===== src/rtl/adc_monitor.sv =====
// ADC stream monitor: windowed overflow count and peak magnitude, plus
// programmable per-channel level counters.
module adc_monitor #(
  parameter int unsigned ADC_BITS = 14,
  parameter int unsigned WIN_BITS = 16,
  parameter int unsigned NLVL     = 2
) (
  input  logic                       adc_clk,
  input  logic                       rst,
  input  logic signed [ADC_BITS-1:0] adc_data,
  input  logic                       adc_ovfl,
  input  logic                       cfg_wr,
  input  logic [3:0]                 cfg_addr,
  input  logic [31:0]                cfg_data,
  input  logic                       cnt_clr,
  output logic                       win_done,
  output logic                       ovfl_A,
  output logic [WIN_BITS:0]          ovfl_cnt,
  output logic [ADC_BITS-2:0]        peak_mag,
  output logic [NLVL*32-1:0]         lvl_cnt
);

  localparam int unsigned MAG_BITS = ADC_BITS - 1;
  localparam int unsigned CNT_BITS = WIN_BITS + 1;

  logic [WIN_BITS-1:0] win_cnt;
  logic [CNT_BITS-1:0] run_cnt;
  logic [MAG_BITS-1:0] run_pk;
  logic [CNT_BITS-1:0] ovfl_mask;
  logic [MAG_BITS-1:0] thr_q  [NLVL];
  logic                mode_q [NLVL];

  logic [ADC_BITS-1:0] neg_c;
  logic [MAG_BITS-1:0] mag_c;
  logic [CNT_BITS-1:0] run_cnt_nxt_c;
  logic [MAG_BITS-1:0] run_pk_nxt_c;
  logic                terminal_c;
  logic                mask_wr_c;
  logic                lvl_inc_c [NLVL];
  logic                lvl_wr_c  [NLVL];
  logic                unused_cfg_c;

  // Only low config bits are meaningful; the reduction keeps the rest visible.
  assign unused_cfg_c = ^cfg_data;

  // Magnitude of the signed sample; the most-negative code saturates to all ones.
  always_comb begin
    neg_c = ADC_BITS'(~$unsigned(adc_data)) + ADC_BITS'(1);
    mag_c = $unsigned(adc_data[MAG_BITS-1:0]);
    if (adc_data[ADC_BITS-1]) begin
      mag_c = neg_c[ADC_BITS-1] ? '1 : neg_c[MAG_BITS-1:0];
    end
  end

  // Running window accumulators including the current sample.
  always_comb begin
    terminal_c    = &win_cnt;
    mask_wr_c     = cfg_wr && (cfg_addr == 4'd0);
    run_cnt_nxt_c = run_cnt + CNT_BITS'(adc_ovfl);
    run_pk_nxt_c  = (mag_c > run_pk) ? mag_c : run_pk;
  end

  // Window counter, running stats and end-of-window result capture.
  always_ff @(posedge adc_clk) begin
    if (rst) begin
      win_cnt   <= '0;
      run_cnt   <= '0;
      run_pk    <= '0;
      ovfl_cnt  <= '0;
      peak_mag  <= '0;
      win_done  <= 1'b0;
      ovfl_A    <= 1'b0;
      ovfl_mask <= '1;
    end else begin
      win_cnt  <= win_cnt + WIN_BITS'(1);
      win_done <= 1'b0;
      ovfl_A   <= 1'b0;
      if (mask_wr_c) begin
        ovfl_mask <= cfg_data[WIN_BITS:0];
      end
      if (terminal_c) begin
        ovfl_cnt <= run_cnt_nxt_c;
        peak_mag <= run_pk_nxt_c;
        win_done <= 1'b1;
        ovfl_A   <= |(run_cnt_nxt_c & ovfl_mask);
        run_cnt  <= '0;
        run_pk   <= '0;
      end else begin
        run_cnt <= run_cnt_nxt_c;
        run_pk  <= run_pk_nxt_c;
      end
    end
  end

  // Per-channel increment and config-write decode using the current thr/mode.
  always_comb begin
    for (int k = 0; k < NLVL; k++) begin
      lvl_wr_c[k]  = cfg_wr && (cfg_addr == 4'(k + 1));
      lvl_inc_c[k] = mode_q[k] ? adc_ovfl : (mag_c >= thr_q[k]);
    end
  end

  // Level channel configuration and counters; clears win over increments.
  always_ff @(posedge adc_clk) begin
    if (rst) begin
      lvl_cnt <= '0;
      for (int k = 0; k < NLVL; k++) begin
        thr_q[k]  <= '1;
        mode_q[k] <= 1'b0;
      end
    end else begin
      for (int k = 0; k < NLVL; k++) begin
        if (lvl_wr_c[k]) begin
          thr_q[k]  <= cfg_data[ADC_BITS-2:0];
          mode_q[k] <= cfg_data[ADC_BITS-1];
        end
        if (lvl_wr_c[k] || cnt_clr) begin
          lvl_cnt[32*k +: 32] <= '0;
        end else begin
          lvl_cnt[32*k +: 32] <= lvl_cnt[32*k +: 32] + 32'(lvl_inc_c[k]);
        end
      end
    end
  end

endmodule

===== config.mk =====
export PLATFORM = ihp-sg13g2
export DESIGN_NAME = adc_monitor
export DESIGN_NICKNAME = d
export VERILOG_FILES = /design/src/rtl/adc_monitor.sv
export SDC_FILE = /design/constraint.sdc
export NUM_CORES = 1
export LEC_CHECK = 0
export BUFFER_PORTS_ARGS = -buffer_cell sg13g2_buf_2
export CORE_MARGIN = 35
export CORE_UTILIZATION = 50
export DETAILED_ROUTE_END_ITERATION = 7
export GPL_TIMING_DRIVEN = 0
export HOLD_SLACK_MARGIN = 0.08
export PLACE_DENSITY = 0.72
export SETUP_SLACK_MARGIN = 0.02
export SLEW_MARGIN = 10
export SYNTH_ARGS = -nofsm -noshare
export SYNTH_HDL_FRONTEND = slang
export SYNTH_SLANG_ARGS = --single-unit

===== constraint.sdc =====
create_clock -name adc_clk -period 2.45 [get_ports adc_clk]
set_input_delay 0.1225 -clock adc_clk [delete_from_list [all_inputs] [get_ports adc_clk]]
set_output_delay 0.1225 -clock adc_clk [all_outputs]
set_load 0.01 [all_outputs]

Word level (Yosys, flattened, before mapping)
Memory sizes are Yosys's and may differ from the RTL's.
Cells that the tools add are included.
- register bits after elaboration: 159
- bits in latches: 0
- memory bits (writable): 28
- memory bits (read-only): 0
- bits of input ports: 55
- output and inout bits: 96
- logic and storage cells: 59
- memories kept: 2
- $add $sub $neg: 5
- multiply operators: 0
- divide/modulo/power cells: 0
- magnitude comparators: 3
- eq/ne operators: 2
- shifts and indexed selects: 0
- muxes and demuxes: 18
- bitwise operators: 7
- reductions and logical operators: 12
- memory list (name ; words ; bits a word ; read ports ; clocked after Yosys merged registers in ; wr ports ; RTL line ; RTL):
    thr_q ; 2 ; 13 ; 2 ; 0 ; 2 ; 30 ; logic [MAG_BITS-1:0] thr_q [NLVL];
    mode_q ; 2 ; 1 ; 2 ; 0 ; 2 ; 31 ; logic mode_q [NLVL];
- operators by type and width (operator ; count):
    $mux 13 ; 5
    $add 32x1->32 ; 2
    $ge 13x13->1 ; 2
    $add 17x1->17 ; 1
    $and 17x17->17 ; 1
    $reduce_or 17->1 ; 1
    $add 16x1->16 const B ; 1
    $reduce_and 16->1 ; 1
    $add 14x1->14 const B ; 1
    $not 14->14 ; 1
    $gt 13x13->1 ; 1
    $mux 1 ; 13
    $reduce_or 2->1 ; 4
    $eq 4x1->1 const B ; 1
    $eq 4x2->1 const B ; 1
    $logic_not 4->1 ; 1
    $or 1x1->1 ; 4
    $logic_and 1x1->1 ; 3
    $logic_or 1x1->1 ; 2
    $not 1->1 ; 1

Longest topological paths before layout
Gate-level depths: netlist (run 1).
- depth in word-level cells: 7
- mapped depth: 16
- mapped depth without buffers: 10

Worst setup path after synthesis (run 1)
No wires, ideal clock.
- path type: input to register
- start: in adc_data[1]
- end: reg lvl_cnt[13]
- library setup time: 122 ps
- arrival time: 1927 ps
- required time: 2328 ps
- setup slack: 401 ps
- stages: 15
- buffers on the path: 5
- cell sequence: buf_16 or4_1 buf_4 or3_1 a221oi_1 buf_4 inv_1 a221oi_1 and4_1 nand4_1 a21o_1 buf_4 buf_8 nor3_1 mux2_1
- cells in the longest elaborated chain, start to end: 7
- RTL lines (what ; RTL line ; RTL):
    from (decl) ; 10 ; input logic signed [ADC_BITS-1:0] adc_data,
    $not 14->14 ; 48 ; neg_c = ADC_BITS'(~$unsigned(adc_data)) + ADC_BITS'(1);
    $add 14x1->14 ; 48 ;
    $mux 13 ; 51 ; mag_c = neg_c[ADC_BITS-1] ? '1 : neg_c[MAG_BITS-1:0];
    $mux 13 (*) ; 50 ; if (adc_data[ADC_BITS-1]) begin
    $ge 13x13->1 (*) ; 99 ; lvl_inc_c[k] = mode_q[k] ? adc_ovfl : (mag_c >= thr_q[k]);
    $mux 1 (*) ; 99 ;
    $add 32x1->32 (*) ; 120 ; lvl_cnt[32*k +: 32] <= lvl_cnt[32*k +: 32] + 32'(lvl_inc_c[k]);
    to (signal, indexed assignment) ; 120 ;
    to (decl) ; 20 ; output logic [NLVL*32-1:0] lvl_cnt
Every way passes the cells marked *; elsewhere a longest branch is shown, timed or not.
A chain may end at the register's enable or synchronous reset.

Final worst setup path (run 1)
- start: reg win_cnt[0]
- end: reg peak_mag[8]
- cells in the longest elaborated chain, start to end: 1
- RTL lines (what ; RTL line ; RTL):
    from (decl) ; 26 ; logic [WIN_BITS-1:0] win_cnt;
    from (signal assigned) ; 75 ; win_cnt <= win_cnt + WIN_BITS'(1);
    $reduce_and 16->1 ; 57 ; terminal_c = &win_cnt;
    to (signal assigned) ; 83 ; peak_mag <= run_pk_nxt_c;
    to (decl) ; 19 ; output logic [ADC_BITS-2:0] peak_mag,
No other way between the ends.

==> results.ini, run 1 <==
[status]
status=finished with violations
violations=max-fanout violations

[drt]
wl_metal3_mm=19.2
route.metal4.wl_mm=1.38
detail-route-antenna-nets=0
drt_iter0_drc=612
drtPass1Iterations=5
drc=0
wirelength_metal2_mm=23.2
vias_per_cell=5.70
top_layer_used=Metal4
routedWlPerCell_um=25.6
drt_wl_total_mm=43.8
vias=9780

[synth]
synthTopCellsByArea=dfrbpq_1, nor2_1, nand2_1, mux2_1, nand3_1
synthesis.area_um2=19900
synth_seq_area_share_pct=46.1
yosys.area.top_type=dfrbpq_1
syn-mean-instance-area_um2=15.8
yosys_warnings=1
synth_top_area_share_pct=46.1
syn_inst=1257
ys_ff_latch=187
synth_cell_types=37

[timing]
setup_viol=0
fin_skew_ps=18.7
fin_ws_ps=113
worstMarginPinSlew_ps=374
fin_crit_sh_pct=95.4
drv_fanout=1
fin_crit_ps=2340
hold_viol=0
relSlewSlack_pct=85.1
drv_slew=0
fmax_ghz=0.428
rsz0062_at_grt=false
setup-tns-final_ps=0

[die]
die_h_um=269
io_pins=151
taps=0
rows=52
die_w_um=269
coreArea_um2=39200
start_util_pct=50.8
dieArea_um2=72600

[global_routing]
grt_pass1_vias=9815
antenna_found_initial=0
grt_usage_pct=7.78
grt_pass1_wl_mm=66.9
grt_start_max_net_pins=17
overflow=0

[setup_path]
setup.worst_path.end_class=flip-flop
critical_path_peak_fanout=8
cp.required_ps=2710
reg2reg_from=win_cnt[0]
path_class=reg2reg
crit_arrival_ps=2590
start_kind=flip-flop
cp-startpoint=win_cnt[0]

[power]
power_frac_seq_pct=53.9
p_comb_share_pct=8.1
p_sw_share_pct=17.6
power_density_nw_per_um2=308
clock_power_share_pct=38.0
ir_drop_mv=3.55
internal_power_w=0.00630
leakage_nw=1040
p_sw_w=0.00134

[cts]
clock_tree.buffer_depth=3
cts_tree=done
insertion_delay_ps=380
cts-root-buf=buf_8
clock-sinks=187
path_clk_slew_ps=30
h-tree-depth=5
cts_buffers=49

[hold_path]
hold_path.startpoint=adc_ovfl
hp-class=in2reg

[placed_design]
portBuffers=122
gp_congestion=0.516
place_ws_ps=-542
dp_cells=1627
place_hpwl_mm=35.3

[run]
maxCapViolations=0

[cells_and_area]
finalNonFillerCells=1715
num_antenna_cells=0
syn_to_final_growth_pct=24.8
fin_nets=1767
drive_gt1_share_pct=14.8

critical path, stage by stage (launching register included):
cell and delay, ps:
dfrbpq_1 220, and4_1 150, buf_1 110, nand4_1 190
nor2_2 140, and4_1 220, nand3_1 140, nor2_2 120
nand3_1 120, buf_2 120, buf_2 140, buf_1 140
buf_4 130, a221oi_1 200, nor3_1 80
path summary, 6_finish.rpt:
| path | to | slack, ps | cells past startpoint |
|---|---|---|---|
| max | peak_mag[8] | 110 | 14 |
| min | run_cnt[0] | 150 | 3 |
| max reg2reg | peak_mag[8] | 110 | 14 |
| min reg2reg | ovfl_cnt[2] | 290 | 2 |
metrics by stage:
step,utilization (%),instance area [um2],hold WS [ps],total power [W]
after floorplan,-,21200,250,0.00457
after CTS,63.0,24700,131,0.00767
after global placement,57.1,22300,285,0.00470
after global routing,63.4,24800,116,0.00787
final,63.4,24800,149,0.00765
after detailed placement,58.2,22800,285,0.00473
what timing repair did:
item	4_1_cts	5_1_grt
hold buffers	19	0
setup endpoints to repair	29	82
endpoints found under the hold margin	51	0
pin swaps	4	9
resized for setup	6	15
gates cloned	0	0
setup buffers	4	11
registers in the layout, summed over array words and instances (netlist names):
name       count
win_cnt       16
run_cnt       17
run_pk        13
thr_q         26
peak_mag      13
ovfl_mask     17
ovfl_A         1
win_done       1
mode_q         2
ovfl_cnt      17
lvl_cnt       64
power groups by stage:
stage	clock network [W]	registers, W	logic [W]
CTS	0.00295	0.00412	0.000598
finish	0.00290	0.00412	0.000618
global route	0.00307	0.00412	0.000671
detailed placement	0	0.00416	0.000573
floorplan	0	0.00415	0.000422
global placement	0	0.00416	0.000539
cells by family after synthesis:
| kind of cell | after synthesis | share of synthesized area (%) |
|---|---|---|
| other | 1 | 0.0365 |
| buffers and inverters | 153 | 7.17 |
| AND/OR/NAND/NOR | 610 | 27.5 |
| XOR/XNOR | 77 | 5.62 |
| flip-flops | 187 | 46.1 |
| multiplexers | 43 | 3.92 |
| AO/OA/AOI/OAI | 186 | 9.62 |
final cells by class:
| cell class | instances | area [um2] |
|---|---|---|
| clock inverters | 5 | 27.2 |
| fillers | 2025 | 14300 |
| inverters | 47 | 256 |
| repair buffers | 218 | 2010 |
| clock buffers | 49 | 1500 |
| plain buffers | 106 | 1180 |
| tie cells | 187 | 1360 |
| multi-input cells | 916 | 9320 |
| flip-flops and latches | 187 | 9160 |
cell usage after synthesis:
cell type and instances:
or2_1 26, and2_1 47, nand3_1 84, nor3_2 9
and4_1 14, and3_1 9, nand3b_1 4, nand2_1 121
nand2_2 1, buf_16 3, nor2b_1 32, buf_8 7
nor2_2 1, buf_1 61, o21ai_1 58, nand2b_1 29
buf_2 15, inv_1 47, nor3_1 40, xor2_1 43
nor4_2 2, tiehi 1, nor2b_2 1, nand4_1 36
a21o_1 14, nor2_1 124, nor4_1 12, dfrbpq_1 187
or4_1 7, or3_1 11, a21oi_2 2, mux2_1 43
buf_4 20, a21oi_1 71, a221oi_1 25, xnor2_1 34
a22oi_1 16
metal layers:
| layer | vias to the layer above | track usage [%] |
|---|---|---|
| Metal1 | 5168 | - |
| Metal2 | 4346 | 19.3 |
| Metal3 | 266 | 12.4 |
| Metal4 | 0 | 0.0582 |
| Metal5 | - | 0 |
layout by cell type (no fill, tap or decap), types with 11 or more instances in the layout:
master,n
or2_1,26
dfrbpq_1,187
or3_1,11
a221oi_1,25
xor2_1,43
buf_16,19
buf_2,151
buf_1,122
nor3_1,39
mux2_1,43
tiehi,187
nand2_1,121
o21ai_1,58
nand4_1,36
and4_1,14
buf_4,22
nor2_1,122
dlygate4sd3_1,19
nand2b_1,29
nand3_1,84
a21o_1,14
and2_1,47
buf_8,40
a21oi_1,71
nor2b_1,32
a22oi_1,16
inv_1,52
xnor2_1,34
Power figures use the tool's default switching activity.
==> inputs of run 2 (changes only) <==
Settings changed: RECOVER_POWER set to 25.
==> run 2 against run 1 <==
  * The run still ends with max-fanout violations unresolved
  * Count of clock-buffer cells in the layout unchanged
  * Hold slack improved by 1.4 ps
  * Critical path type unchanged
  * Global-route usage stayed put
  * Clock skew is 2.7 ps lower
  * Sequential share of layout area grew 0.19 points
  * Via count is 0.19% higher
  * Combinational power barely moved
==> results.ini, run 2 (synthesis results as in run 1) <==
[cells_and_area]
utilization_pct=63.1
seqCellArea_um2=9160
num_antenna_cells=0
fin_nets=1767
finalNonFillerCells=1715
regMostFlops=lvl_cnt
final_common_cell=buf_1
final_cell_mix=buf_1, dfrbpq_1, tiehi, nor2_1, nand2_1
reg.largest.list=lvl_cnt x64, thr_q x26
syn_to_final_growth_pct=24.2
multi_input_area_um2=9320
n_fill_cell=2053
drive_gt1_share_pct=10.7
final_cell_area_um2=24700
largest_reg_flops=64

[global_routing]
grt_pass1_wl_mm=66.9
overflow=0
grt_usage_pct=7.78
antenna_found_initial=0
grt_start_max_net_pins=17
grt_pass1_vias=9815

[timing]
setup_viol=0
rsz0062_at_grt=false
fin_crit_ps=2340
fin_skew_ps=15.9
setup-tns-final_ps=0
fmax_ghz=0.428
whs_ps=150
hold_viol=0
worstMarginPinSlew_ps=382
drv_fanout=1
fin_crit_sh_pct=95.4
drv_slew=0
relSlewSlack_pct=84.7

[drt]
vias=9799
wirelength_metal2_mm=23.1
route.metal4.wl_mm=1.51
routedWlPerCell_um=25.6
drt_wl_total_mm=43.9
wl_metal3_mm=19.3
drc=0
detail-route-antenna-nets=0
drt_iter0_drc=631
vias_per_cell=5.71
drtPass1Iterations=5

[power]
power_density_nw_per_um2=309
leakage_nw=1040
ir_drop_mv=3.55

[setup_path]
cp_cell_sequence=and4_1 -> buf_1 -> nand4_1 -> nor2_2 -> and4_1 -> nand3_1 -> nor2_2 -> nand3_1 -> buf_2 -> buf_2 -> buf_1 -> buf_4 -> a221oi_1 -> nor3_1
crit_arrival_ps=2590
start_kind=flip-flop
setup.worst_path.end_class=flip-flop
cp.required_ps=2700
slowest_delay_ps=220
path_class=reg2reg
cp-startpoint=win_cnt[0]
reg2reg_from=win_cnt[0]
critical_path_peak_fanout=8
cp_slowest_cell=dfrbpq_1

[placed_design]
portBuffers=122
place_hpwl_mm=35.3
dpl-instance-area_um2=22800
gp_congestion=0.516
dp_cells=1627

[cts]
cts-root-buf=buf_8
path_clk_slew_ps=30
clock-sinks=187
cts_buffers=49
h-tree-depth=5
insertion_delay_ps=380
cts_tree=done
clock_tree.buffer_depth=3

[die]
rows=52
taps=0
start_util_pct=50.8
dieArea_um2=72600
io_pins=151
coreArea_um2=39200
die_h_um=269
die_w_um=269

[hold_path]
hp-class=in2reg
hold_path.startpoint=adc_ovfl

[status]
status=finished with violations
violations=max-fanout violations

[run]
maxCapViolations=0

[run 2: path summary, 6_finish.rpt]
| path | depth (start not counted) | endpoint | slack (ps) |
|---|---|---|---|
| setup / recovery | 14 | peak_mag[8] | 110 |
| hold reg to reg | 2 | ovfl_cnt[2] | 290 |
| setup reg to reg | 14 | peak_mag[8] | 110 |
| hold / removal | 3 | run_cnt[0] | 150 |
[run 2: through the flow]
| stage | worst slack [ps] | power, W |
|---|---|---|
| after detailed placement | -542 | 0.00473 |
| after global routing | 3.25 | 0.00787 |
| after CTS | 47.2 | 0.00767 |
| final | 112 | 0.00764 |
| after floorplan | 401 | 0.00457 |
| after global placement | -58.0 | 0.00470 |
[run 2: critical path, delay by kind of cell (launching register included)]
kind            cells  cell delay (ps)
flops               1              220
compound gates      1              200
buf+inv             5              640
simple gates        8             1160
[run 2: final cells by class]
type	count	area share (%)
Sequential cell	187	37.1
Buffer	106	4.76
Clock inverter	5	0.110
Multi-Input combinational cell	916	37.8
Timing Repair Buffer	218	7.64
Tie cell	187	5.50
Inverter	47	1.04
Clock buffer	49	6.09
[run 2: repair_timing]
action,4_1_cts,5_1_grt
hold buffers,19,0
pin swaps,4,9
endpoints found under the hold margin,51,0
setup buffers,4,11
resized for setup,6,15
setup endpoints to repair,29,82
[run 2: layer usage]
layer	up-vias	track usage, %	part of all wire, %
Metal4	2	0.0582	3.4
Metal3	255	12.4	44
Metal2	4372	19.3	53
Metal5	-	0	0.0046
Metal1	5170	-	-
[run 2: report_power, final]
group / internal [W] / switching, W
logic: 0.000264 / 0.000353
clock network: 0.00194 / 0.000955
registers: 0.00409 / 0.0000290
total: 0.00630 / 0.00134
==> inputs of run 3 (changes only) <==
Settings changed: ABC_AREA set to 1, CTS_CLUSTER_DIAMETER set to 60, PLACE_DENSITY 0.72 to 0.73.
==> run 3 against run 2 <==
  * The run ends with max-fanout violations, negative setup slack unresolved
  * Count of clock-buffer cells in the layout did not move
  * Non-clock buffer count rose by 32
  * Hold slack got worse by 37 ps
  * Routed wire length fell by 12%
  * Via count fell by 12%
  * Maximum frequency fell by 30%
  * Clock skew fell by 8.8 ps
  * Synthesized cell count fell by 14%
  * Largest cell class is now sequential cells
==> results.ini, run 3 <==
[status]
status=finished with violations
violations=max-fanout violations, negative setup slack

[synth]
synth_most_common_cell=dfrbpq_1
synth_comb_area_leader=simple AND/OR/NAND/NOR gates
yosys_warnings=1
ys_ff_latch=187
synth_flop_cell=dfrbpq_1
synth_cell_types=31
synthesis.area_um2=16600
synthMuxAreaShare_pct=0.657
synthTopCellsByArea=dfrbpq_1, nor2_1, nand2_1, inv_1, o21ai_1
synth_top_area_share_pct=55.3
syn-mean-instance-area_um2=15.3
ys_top_cells_by_count=dfrbpq_1, inv_1, nor2_1
synthXorXnorAreaFrac_pct=2.19
syn_inst=1086
synth_compound_gate_area_share_pct=9.38
yosys.area_share.simple_pct=24.7
yosys.area.top_type=dfrbpq_1
synth_seq_area_share_pct=55.3

[drt]
drt_iter0_drc=459
detail-route-antenna-nets=0
vias_per_cell=5.20
vias=8576
drc=0
drtPass1Iterations=5
drt_wl_total_mm=38.8
routedWlPerCell_um=23.6

[die]
die_h_um=252
dieArea_um2=63500
coreArea_um2=32300
io_pins=151
die_w_um=252
taps=0
rows=47
start_util_pct=51.3

[setup_path]
cp_slowest_cell=nand4_1
start_kind=input port
cp.required_ps=2700
critical_path_peak_fanout=7
reg2reg_from=thr_q[0][14]
cp-startpoint=adc_data[1]
path_class=in2reg
setup.worst_path.end_class=flip-flop
cp_common_cell=nand2_2
crit_arrival_ps=3610
path_delay_family=simple AND/OR/NAND/NOR gates
worst-path-buf-inv=8
slowest_delay_ps=170

[global_routing]
grt_pass1_vias=8611
overflow=0
antenna_found_initial=0
grt_usage_pct=7.84
grt_start_max_net_pins=17
grt_pass1_wl_mm=59.0

[timing]
fin_crit_sh_pct=137
drv_fanout=1
setup_viol=69
fin_skew_ps=7.08
rsz0062_at_grt=true
drv_slew=0
fmax_ghz=0.297
relSlewSlack_pct=82.5
hold_viol=0
fin_crit_ps=3360
worstMarginPinSlew_ps=438
fin_ws_ps=-913
setup-tns-final_ps=-25020

[placed_design]
place_hpwl_mm=27.8
place_ws_ps=-1740
portBuffers=133
dpl-instance-area_um2=19400
gp_congestion=0.532

[cts]
clock-sinks=187
path_clk_slew_ps=30
insertion_delay_ps=370
cts_buffers=49
h-tree-depth=5
cts_tree=done
clock_tree.buffer_depth=3
cts-root-buf=buf_8

[cells_and_area]
syn_to_final_growth_pct=40.7
drive_gt1_share_pct=24.6
n_fill_cell=1533
reg.largest.list=lvl_cnt x64, thr_q x26
num_antenna_cells=0
final_cell_area_um2=23300
fin_nets=1700
regMostFlops=lvl_cnt
largest_reg_flops=64
final_cell_mix=dfrbpq_1, tiehi, buf_1, inv_1, buf_2

[run]
maxCapViolations=0

[hold_path]
hp-class=in2reg
hold_path.startpoint=rst

[power]
power_density_nw_per_um2=329
ir_drop_mv=6.21
leakage_nw=714
p_total_w=0.00768

[run 3: changes by cell type in the layout (fill, tap and decap cells not counted), moves of 26 or more]
cell     change
a21oi_1     -44
buf_2       +50
xor2_1      -33
mux2_1      -37
nand2_2     +56
and2_1      -42
or2_1       -26
inv_2       +29
inv_1       +93
nor2_2      +35
o21ai_1     +44
nor3_2      +36
nand3_1     -61
[run 3: metrics by stage]
stage	util (%)	std cells	hold WS, ps
after floorplan	-	1272	246
after CTS	70.1	1643	87.1
final	72.1	1648	114
after detailed placement	60.0	1434	280
after global routing	72.1	1648	105
after global placement	59.3	1405	263
[run 3: final timing paths]
| check | to | slack (ps) | depth (start not counted) |
|---|---|---|---|
| hold / removal | win_cnt[10] | 110 | 3 |
| setup reg to reg | lvl_cnt[61] | -390 | 29 |
| hold reg to reg | peak_mag[0] | 280 | 2 |
| setup / recovery | lvl_cnt[61] | -910 | 37 |
[run 3: what timing repair did]
action                                  4_1_cts  5_1_grt
endpoints found under the hold margin        59        0
endpoints found under the setup margin      115      120
gates resized for setup                     102      142
cloned                                        0        0
pin swaps                                    57       89
hold buffers                                 20        0
setup buffers                               149       77
[run 3: logic make-up after synthesis]
| logic type | count (synthesis) |
|---|---|
| AOI/OAI and AO/OA | 163 |
| xor gates and xnor gates | 25 |
| buffers and inverters | 212 |
| DFF | 187 |
| muxes | 6 |
| other | 1 |
| and+or+nand+nor | 492 |
[run 3: worst reg2reg max path, delay by kind of cell, from the launching register on]
family	cells	stage delay [ps]
AND/OR/NAND/NOR	25	2190
AO/OA/AOI/OAI	1	40
buffers and inverters	3	310
flip-flops	1	190
[run 3: routing by layer]
layer,global-route usage [%],wire length [um],vias up,share of wire [%]
Metal1,-,-,4556,-
Metal2,20.9,22000,3812,57
Metal3,11.3,15300,208,39
Metal4,0.212,1520,0,3.9
Metal5,0,0,-,0
[run 3: layout make-up]
cell class / instances / area, um2 / area share [%]
clock inverters: 5 / 27.2 / 0.117
clock buffers: 49 / 1500 / 6.45
repair buffers: 322 / 3150 / 13.5
multi-input cells: 686 / 6700 / 28.7
plain buffers: 34 / 350 / 1.50
tie cells: 187 / 1360 / 5.82
inverters: 178 / 1080 / 4.62
flip-flops and latches: 187 / 9160 / 39.3
[run 3: report_power, final]
| part | switching, W | total (W) | internal, W |
|---|---|---|---|
| Clock | 0.000963 | 0.00291 | 0.00194 |
| Sequential | 0.0000265 | 0.00419 | 0.00416 |
| Combinational | 0.000346 | 0.000585 | 0.000239 |
